--- config.mk ---
export PLATFORM = ihp-sg13g2
export DESIGN_NAME = coh_acc16
export DESIGN_NICKNAME = d
export VERILOG_FILES = /design/src/rtl/coh_acc16.sv
export SDC_FILE = /design/constraint.sdc
export NUM_CORES = 1
export LEC_CHECK = 0
export ABC_AREA = 1
export BUFFER_PORTS_ARGS = -buffer_cell sg13g2_buf_4
export CAP_MARGIN = 20
export CORE_AREA = 18 18 177 180
export DETAILED_ROUTE_END_ITERATION = 8
export DIE_AREA = 0 0 195 198
export GPL_ROUTABILITY_DRIVEN = 0
export HOLD_SLACK_MARGIN = 0.02
export PLACE_DENSITY = 0.68
export SETUP_SLACK_MARGIN = 0.02
export SLEW_MARGIN = 10
export SYNTH_ARGS = -nofsm -noshare
export SYNTH_HDL_FRONTEND = slang
export SYNTH_SLANG_ARGS = --single-unit
export TNS_END_PERCENT = 30
--- constraint.sdc ---
create_clock -name clk -period 2.5 [get_ports clk]
set_input_delay 0.25 -clock clk [delete_from_list [all_inputs] [get_ports clk]]
set_output_delay 0.25 -clock clk [all_outputs]
set_load 0.05 [all_outputs]
--- src/rtl/coh_acc16.sv ---
// coh_acc16 - coherent complex accumulator feeding the 16-bit complex compressor.
//
// Sums acc_len signed complex samples (0 treated as 1). The sum is arithmetically
// right-shifted by shift (values above 4 are treated as 4) and saturated to 16-bit
// I/Q. One registered result is emitted per window, with a single-cycle out_valid.
//
// Optional feature macro: COH_ACC_ROUND_EN
//   defined   : add 2^(shift_r-1) before the shift (round half up)
//   undefined : plain arithmetic shift (floor), no rounding adder
//
// Handshake: in_valid is a one-sided strobe with no ready. Every in_valid cycle
// in ACC consumes one sample. out_valid is a one-cycle strobe with no backpressure.
//
// Ports:
//   clk, rst_b          clock (rising edge), asynchronous active-low reset
//   start               arms a new window (IDLE only); latches acc_len/shift
//   abort               synchronous cancel, back to IDLE with no output
//   cont                continuous mode, sampled on the last sample of a window
//   acc_len[6:0]        samples per window
//   shift[2:0]          right shift applied to the window sum
//   in_valid, in_i/q    sample strobe and signed IN_WIDTH samples
//   out_valid, out_i/q  result strobe and saturated 16-bit result (held)
//   busy                high while in ACC
//   sat_flag            sticky saturation indicator, cleared by start
//   fsm_state           debug view of the FSM state (0 = IDLE, 1 = ACC)
module coh_acc16 #(
  parameter int IN_WIDTH  = 12,
  parameter int ACC_WIDTH = 20
) (
  input  logic                       clk,
  input  logic                       rst_b,
  input  logic                       start,
  input  logic                       abort,
  input  logic                       cont,
  input  logic [6:0]                 acc_len,
  input  logic [2:0]                 shift,
  input  logic                       in_valid,
  input  logic signed [IN_WIDTH-1:0] in_i,
  input  logic signed [IN_WIDTH-1:0] in_q,
  output logic                       out_valid,
  output logic signed [15:0]         out_i,
  output logic signed [15:0]         out_q,
  output logic                       busy,
  output logic                       sat_flag,
  output logic [0:0]                 fsm_state
);

  localparam logic [0:0] S_IDLE = 1'b0;
  localparam logic [0:0] S_ACC  = 1'b1;

  // Comparison width: wide enough to hold both the shifted sum and the 16-bit limits.
  localparam int EW = (ACC_WIDTH > 17) ? ACC_WIDTH : 17;
  localparam logic signed [EW-1:0] MAX16 = EW'(32767);
  localparam logic signed [EW-1:0] MIN16 = EW'(-32768);

  logic [0:0]                  state;
  logic [6:0]                  cnt;
  logic [6:0]                  len_r;
  logic [2:0]                  shift_r;
  logic signed [ACC_WIDTH-1:0] acc_i;
  logic signed [ACC_WIDTH-1:0] acc_q;

  logic [6:0]                  len_eff;
  logic [2:0]                  shift_eff;
  logic                        is_last;
  logic signed [ACC_WIDTH-1:0] sum_i;
  logic signed [ACC_WIDTH-1:0] sum_q;
  logic signed [ACC_WIDTH-1:0] pre_i;
  logic signed [ACC_WIDTH-1:0] pre_q;
  logic signed [ACC_WIDTH-1:0] shf_i;
  logic signed [ACC_WIDTH-1:0] shf_q;
  logic signed [EW-1:0]        ext_i;
  logic signed [EW-1:0]        ext_q;
  logic                        sat_hi_i;
  logic                        sat_lo_i;
  logic                        sat_hi_q;
  logic                        sat_lo_q;
  logic signed [15:0]          res_i;
  logic signed [15:0]          res_q;

  assign len_eff   = (acc_len == 7'd0) ? 7'd1 : acc_len;
  assign shift_eff = (shift > 3'd4) ? 3'd4 : shift;
  assign is_last   = (cnt == (len_r - 7'd1));

  // Window sum including the current sample; used both to accumulate and to finalise.
  assign sum_i = acc_i + {{(ACC_WIDTH-IN_WIDTH){in_i[IN_WIDTH-1]}}, in_i};
  assign sum_q = acc_q + {{(ACC_WIDTH-IN_WIDTH){in_q[IN_WIDTH-1]}}, in_q};

`ifdef COH_ACC_ROUND_EN
  // Half an LSB of the shifted result; zero when no shift is applied.
  logic signed [ACC_WIDTH-1:0] rnd;
  assign rnd   = (shift_r == 3'd0) ? '0 : (ACC_WIDTH'(1) << (shift_r - 3'd1));
  assign pre_i = sum_i + rnd;
  assign pre_q = sum_q + rnd;
`else
  assign pre_i = sum_i;
  assign pre_q = sum_q;
`endif

  // Arithmetic shift: negative sums floor toward minus infinity.
  assign shf_i = pre_i >>> shift_r;
  assign shf_q = pre_q >>> shift_r;
  assign ext_i = EW'(shf_i);
  assign ext_q = EW'(shf_q);

  assign sat_hi_i = (ext_i > MAX16);
  assign sat_lo_i = (ext_i < MIN16);
  assign sat_hi_q = (ext_q > MAX16);
  assign sat_lo_q = (ext_q < MIN16);

  assign res_i = sat_hi_i ? 16'sh7fff : (sat_lo_i ? 16'sh8000 : ext_i[15:0]);
  assign res_q = sat_hi_q ? 16'sh7fff : (sat_lo_q ? 16'sh8000 : ext_q[15:0]);

  assign busy      = (state == S_ACC);
  assign fsm_state = state;

  always_ff @(posedge clk or negedge rst_b) begin
    if (!rst_b) begin
      state     <= S_IDLE;
      cnt       <= '0;
      len_r     <= '0;
      shift_r   <= '0;
      acc_i     <= '0;
      acc_q     <= '0;
      out_valid <= 1'b0;
      out_i     <= '0;
      out_q     <= '0;
      sat_flag  <= 1'b0;
    end else begin
      out_valid <= 1'b0;
      if (abort) begin
        // Abort beats a coincident last sample: no result, sat_flag untouched.
        state <= S_IDLE;
        acc_i <= '0;
        acc_q <= '0;
        cnt   <= '0;
      end else begin
        case (state)
          S_IDLE: begin
            if (start) begin
              len_r    <= len_eff;
              shift_r  <= shift_eff;
              acc_i    <= '0;
              acc_q    <= '0;
              cnt      <= '0;
              sat_flag <= 1'b0;
              state    <= S_ACC;
            end
          end
          S_ACC: begin
            if (in_valid) begin
              if (is_last) begin
                out_valid <= 1'b1;
                out_i     <= res_i;
                out_q     <= res_q;
                if (sat_hi_i || sat_lo_i || sat_hi_q || sat_lo_q) sat_flag <= 1'b1;
                acc_i <= '0;
                acc_q <= '0;
                cnt   <= '0;
                if (!cont) state <= S_IDLE;
              end else begin
                acc_i <= sum_i;
                acc_q <= sum_q;
                cnt   <= cnt + 7'd1;
              end
            end
          end
          default: state <= S_IDLE;
        endcase
      end
    end
  end

endmodule

==> out/metrics.cfg, run 1 <==
[worst_setup_path]
worstPathArrival_ps = 2600
path_common_cell = nand2_2
crit_path_max_fanout = 4
rrSetupSlack_ps = 90
slowest_stage = dfrbpq_2
cp_num_buf_inv = 2
crit_required_ps = 2690
critPathKind = reg -> reg
worstSetupStartpointType = register
endpoint_kind = register
critPathMaxStageDelay_ps = 200
path_delay_family = simple AND/OR/NAND/NOR gates

[global_routing]
grt_max_degree = 17
grt_usage_pct = 8.52
grt-ovfl-total = 0
grt_pass1_wl_um = 38900
first_global_vias = 6316
antenna_found_initial = 0

[timing]
finalSetupViolCount = 0
rsz0062_at_grt = true
min_period_over_period_pct = 96.5
tightestPinTransition_ps = 277
max_freq_ghz = 0.415
drv_fanout = 1
period_needed_ps = 2410
hold_viol = 0
drv_slew = 0
clock_skew_ps = 21.0
max-slew-margin-rel_pct = 89.0

[synth]
ys_seq_elements = 92
synth_nets = 998
synth_area_per_cell_um2 = 12.9
yosysWarningCount = 1
ys_seq_area_share_pct = 36.5
synthesis.area_mm2 = 0.0124
synth.distinct_cells = 31
syn_inst = 958

[drt]
dr_wl_metal3_um = 9870
wl_metal2_um = 13800
via_per_inst = 5.75
routed_wl_um = 24100
vias = 6398
drt-pass1-iter-count = 5
ant_nets = 0
wl_per_cell_um = 21.7
drtIter0Drc = 350
drc = 0
wl_metal4_um = 486

[cts]
hold_buffers = 0
tritoncts = built
clk_latency_ps = 310
clock_path_buffers = 2
h-tree-depth = 4
clk_pin_slew_worst_paths_ps = 30
cts_buffers = 17
cts-root-buf = buf_8
cts.sinks = 92

[pwr]
leakage_nw = 743
sw_frac_of_total_pct = 34.1
power_frac_clock_pct = 22.2
p_int_mw = 4.25
switchingPower_mw = 2.20
pwr-share-comb_pct = 38.5
powerDensity_mw_per_mm2 = 445
vdd_drop_max_v = 0.0156
pwr-share-seq_pct = 39.3

[die]
die_y_um = 198
start_util_pct = 49.1
core_area_mm2 = 0.0251
rows = 42
die_width_um = 195
io_pins = 76
taps = 0
dieArea_mm2 = 0.0386

[hold_path]
hold_path.class = in -> reg

[job]
maxCapViolations = 0

[layout]
layout-drive-gt1-share_pct = 16.7
nets = 1151
final_cells = 1113
final_core_util_pct = 57.6
syn_to_final_growth_pct = 17.3
num-fill-cells = 1460
multi_input_area_mm2 = 0.00667
seq_area_mm2 = 0.00451
antenna_cells = 0

[status]
status = finished, violations left
violations = max-fanout violations

[placement]
place_inst = 1077
port_buffers = 75
dp_hpwl_um = 19500

[cell type report]
| class | instances | area share [%] |
|---|---|---|
| inverters | 109 | 4.26 |
| clock inverters | 4 | 0.150 |
| clock buffers | 17 | 5.17 |
| repair buffers | 182 | 13.2 |
| multi-input cells | 709 | 46.0 |
| flip-flops and latches | 92 | 31.1 |
[final timing paths]
check,depth (start not counted),startpoint,end
max,29,acc_i[0]$_DFFE_PN0P_,out_i[9]$_DFFE_PN0P_
min,3,acc_len[4],len_r[4]$_DFFE_PN0P_
max reg2reg,29,acc_i[0]$_DFFE_PN0P_,out_i[9]$_DFFE_PN0P_
min reg2reg,2,acc_q[19]$_DFFE_PN0P_,acc_q[19]$_DFFE_PN0P_
max in group asynchronous,4,rst_b,acc_q[12]$_DFFE_PN0P_
min in group asynchronous,1,rst_b,len_r[6]$_DFFE_PN0P_
[worst min-delay path, cell delays in order]
cell and delay, ps:
buf_4 60, inv_1 40, a21oi_1 50
[through the flow]
stage	total power [mW]	hold WS, ps	setup slack (ps)	area [um2]	setup TNS (ps)
after floorplan	4.32	276	287	12400	0
after global placement	4.93	288	6.62	13500	0
after detailed placement	4.97	291	-52.7	13500	-571
after CTS	6.42	88.5	38.3	14300	0
after global routing	6.84	79.2	-91.2	14500	-1320
final	6.45	116	88.3	14500	0
[registers in the layout (all words and copies together) (netlist names)]
register   count
acc_i         20
acc_q         20
busy           1
cnt            7
len_r          7
out_i         16
out_q         16
out_valid      1
sat_flag       1
shift_r        3
[layout by cell type (no fill, tap or decap), types with 2 or more instances in the layout]
master and n:
nand3_1 57, buf_2 8, dfrbpq_2 2, o21ai_1 98
nor2_1 84, xnor2_1 34, xor2_1 34, inv_1 104
dfrbpq_1 90, nand2b_1 9, inv_4 2, nor3_1 12
nand3b_1 4, nor2b_1 23, nand2b_2 2, a21o_1 4
a21oi_1 72, buf_4 76, a22oi_1 31, nand4_1 3
nor2_2 4, buf_16 16, and2_1 12, buf_1 96
a21oi_2 2, nand2_1 151, buf_8 3, inv_2 7
mux2_1 4, a221oi_1 2, nand2_2 62, or2_1 3
[per-layer routing]
layer | up-vias | GRT usage [%] | part of all wire, %
Metal1 | 3470 | - | -
Metal2 | 2814 | 22.7 | 57
Metal3 | 114 | 12.6 | 41
Metal4 | 0 | 0 | 2.0
Metal5 | - | 0 | 0
[power by group through the flow]
stage	clock network (mW)	registers [mW]	logic, mW
after detailed placement	0	2.56	2.41
after global placement	0	2.55	2.38
after global routing	1.52	2.57	2.75
after floorplan	0	2.74	1.58
final	1.43	2.54	2.48
after CTS	1.46	2.54	2.42
[cell families after synthesis]
logic type,share of synthesized area [%]
compound gates,16.1
flops,36.5
xor+xnor,7.99
buf+inv,10.0
simple gates,28.7
mux,0.749
[synth_stat cells (all sizes together)]
cell	count	area, um2
nor3	12	109
nand4	3	32.7
a22oi	31	336
nor2	88	650
nand3	57	517
a221oi	2	29.0
dfrbpq	92	4510
nand3b	4	50.8
o21ai	98	889
mux2	5	92.5
nand2	213	1710
xor2	34	494
buf	48	624
xnor2	34	494
or2	3	27.2
a21o	4	50.8
inv	109	617
nand2b	11	111
and2	12	109
a21oi	74	682
nor2b	24	221
[repair_timing]
action | CTS | global route
setup buffers | 0 | 15
endpoints found under the setup margin | 0 | 31
gates resized for setup | 0 | 27
Power figures use the tool's default switching activity.
==> run 2: changes to the inputs <==
--- a/config.mk
+++ b/config.mk
@@ -6,14 +6,14 @@
 export NUM_CORES = 1
 export LEC_CHECK = 0
 export ABC_AREA = 1
-export BUFFER_PORTS_ARGS = -buffer_cell sg13g2_buf_4
 export CAP_MARGIN = 20
 export CORE_AREA = 18 18 177 180
 export DETAILED_ROUTE_END_ITERATION = 8
 export DIE_AREA = 0 0 195 198
+export DONT_BUFFER_PORTS = 1
 export GPL_ROUTABILITY_DRIVEN = 0
 export HOLD_SLACK_MARGIN = 0.02
-export PLACE_DENSITY = 0.68
+export PLACE_DENSITY = 0.64
 export SETUP_SLACK_MARGIN = 0.02
 export SLEW_MARGIN = 10
 export SYNTH_ARGS = -nofsm -noshare
==> run 2 against run 1 <==
The run still ends with max-fanout violations unresolved. Clock power barely moved. Critical path type unchanged. Critical endpoint is now out_q[6]$_DFFE_PN0P_. Design area down 8.0%. Clock skew shrank 15 ps.
==> out/metrics.cfg, run 2 (synthesis gave the netlist of run 1 again) <==
[status]
status = finished, violations left
violations = max-fanout violations

[drt]
wl_per_cell_um = 22.6
drt-pass1-iter-count = 4
via_per_inst = 5.83
drc = 0
dr_wl_metal3_um = 9760
ant_nets = 0
vias = 5982
routed_wl_um = 23200
wl_metal2_um = 13100
drtIter0Drc = 302
wl_metal4_um = 380

[cts]
clk_latency_ps = 300
hold_buffers = 0
cts_buffers = 17
tritoncts = built
clock_path_buffers = 2
clk_pin_slew_worst_paths_ps = 30
h-tree-depth = 4
cts.sinks = 92
cts-root-buf = buf_8

[layout]
finalInstanceArea_mm2 = 0.0133
final_core_util_pct = 53.0
num-fill-cells = 1493
largestRegisters = acc_i: 20 flops, acc_q: 20 flops
layout-drive-gt1-share_pct = 11.6
antenna_cells = 0
final_cells = 1026
final_cell_mix = 150 x nand2_1, 104 x inv_1, 98 x o21ai_1
final_common_cell = nand2_1
nets = 1064
syn_to_final_growth_pct = 7.86

[timing]
clock_skew_ps = 6.23
max_freq_ghz = 0.420
drv_slew = 0
hold_viol = 0
drv_fanout = 1
rsz0062_at_grt = true
finalSetupViolCount = 0
max-slew-margin-rel_pct = 83.2
period_needed_ps = 2380
min_period_over_period_pct = 95.3
fin_tns_setup_ps = 0
tightestPinTransition_ps = 421

[job]
maxCapViolations = 0

[worst_setup_path]
critPathMaxStageDelay_ps = 200
path_common_cell = nand2_2
cp_num_buf_inv = 2
r2r_cells = 28
rrSetupSlack_ps = 120
r2r_start = acc_q[0]$_DFFE_PN0P_
worstSetupPathDepth = 28
crit_required_ps = 2670
worstSetupStartpointType = register
critPathKind = reg -> reg
slowest_stage = dfrbpq_2
path_delay_family = simple AND/OR/NAND/NOR gates
worstPathArrival_ps = 2550
crit_path_max_fanout = 8
endpoint_kind = register
r2r_end = out_q[6]$_DFFE_PN0P_

[global_routing]
grt-ovfl-total = 0
first_global_vias = 5900
antenna_found_initial = 0
metal3_usage_pct = 12.2
grt_pass1_wl_um = 36900
grt_use_metal2_pct = 21.6
grt_max_degree = 93
grt_usage_pct = 8.17
grt.busiest_layer = Metal2
use_metal4_pct = 0.0232

[placement]
dpl_cell_area_mm2 = 0.0123
dp_hpwl_um = 18200
place_inst = 983
port_buffers = 0

[die]
start_util_pct = 49.1
die_y_um = 198
rows = 42
core_area_mm2 = 0.0251
dieArea_mm2 = 0.0386
taps = 0
io_pins = 76
die_width_um = 195

[pwr]
p_total_mw = 6.22
leakage_nw = 801
vdd_drop_max_v = 0.0163
powerDensity_mw_per_mm2 = 467

[hold_path]
hold_path.class = in -> async

-- run 2: changes by cell type in the layout (fill, tap and decap cells not counted), sizes merged --
cell and change:
buf -87
-- run 2: how the worst max path moves through the flow --
| stage | from | to | slack (ps) |
|---|---|---|---|
| finish | acc_q[0]$_DFFE_PN0P_ | out_q[6]$_DFFE_PN0P_ | 120 |
| global placement | in_i[0] | out_i[7]$_DFFE_PN0P_ | 40 |
| global route | acc_q[0]$_DFFE_PN0P_ | out_q[7]$_DFFE_PN0P_ | -100 |
| CTS | acc_q[0]$_DFFE_PN0P_ | out_q[3]$_DFFE_PN0P_ | 40 |
| floorplan | in_q[0] | out_q[12]$_DFFE_PN0P_ | 290 |
| detailed placement | in_q[0] | out_q[3]$_DFFE_PN0P_ | 20 |
-- run 2: timing repair --
item	CTS	global route
gates resized for setup	0	32
setup endpoints to repair	0	31
setup buffers	0	22
-- run 2: power by group --
part           internal [mW]  switching (mW)
Sequential              2.39           0.393
Combinational          0.753            1.26
Clock                  0.963           0.462
-- run 2: per-layer routing --
metal	vias to the layer above	share of wire, %
Metal5	-	0
Metal4	0	1.6
Metal3	57	42
Metal2	2632	56
Metal1	3293	-
-- run 2: final cells by class --
| type | instances | area, um2 | share of cell area [%] |
|---|---|---|---|
| Timing Repair Buffer | 95 | 737 | 5.53 |
| Sequential cell | 92 | 4520 | 33.9 |
| Clock inverter | 4 | 21.8 | 0.163 |
| Multi-Input combinational cell | 709 | 6690 | 50.2 |
| Inverter | 109 | 617 | 4.63 |
| Clock buffer | 17 | 749 | 5.62 |
-- run 2: worst reg2reg max path: cells and delay by family, from the launching register on --
family	cells	stage delay, ps
XOR/XNOR	1	120
AND/OR/NAND/NOR	22	1380
AO/OA/AOI/OAI	3	340
flip-flops	1	200
buffers and inverters	2	200
-- run 2: through the flow --
step           setup slack, ps  hold WS [ps]
4_1_cts                   44.6          28.1
3_5_place_dp              16.2           293
6_report                   119          49.5
2_1_floorplan              287           276
3_3_place_gp              39.2           286
5_1_grt                   -103          34.3
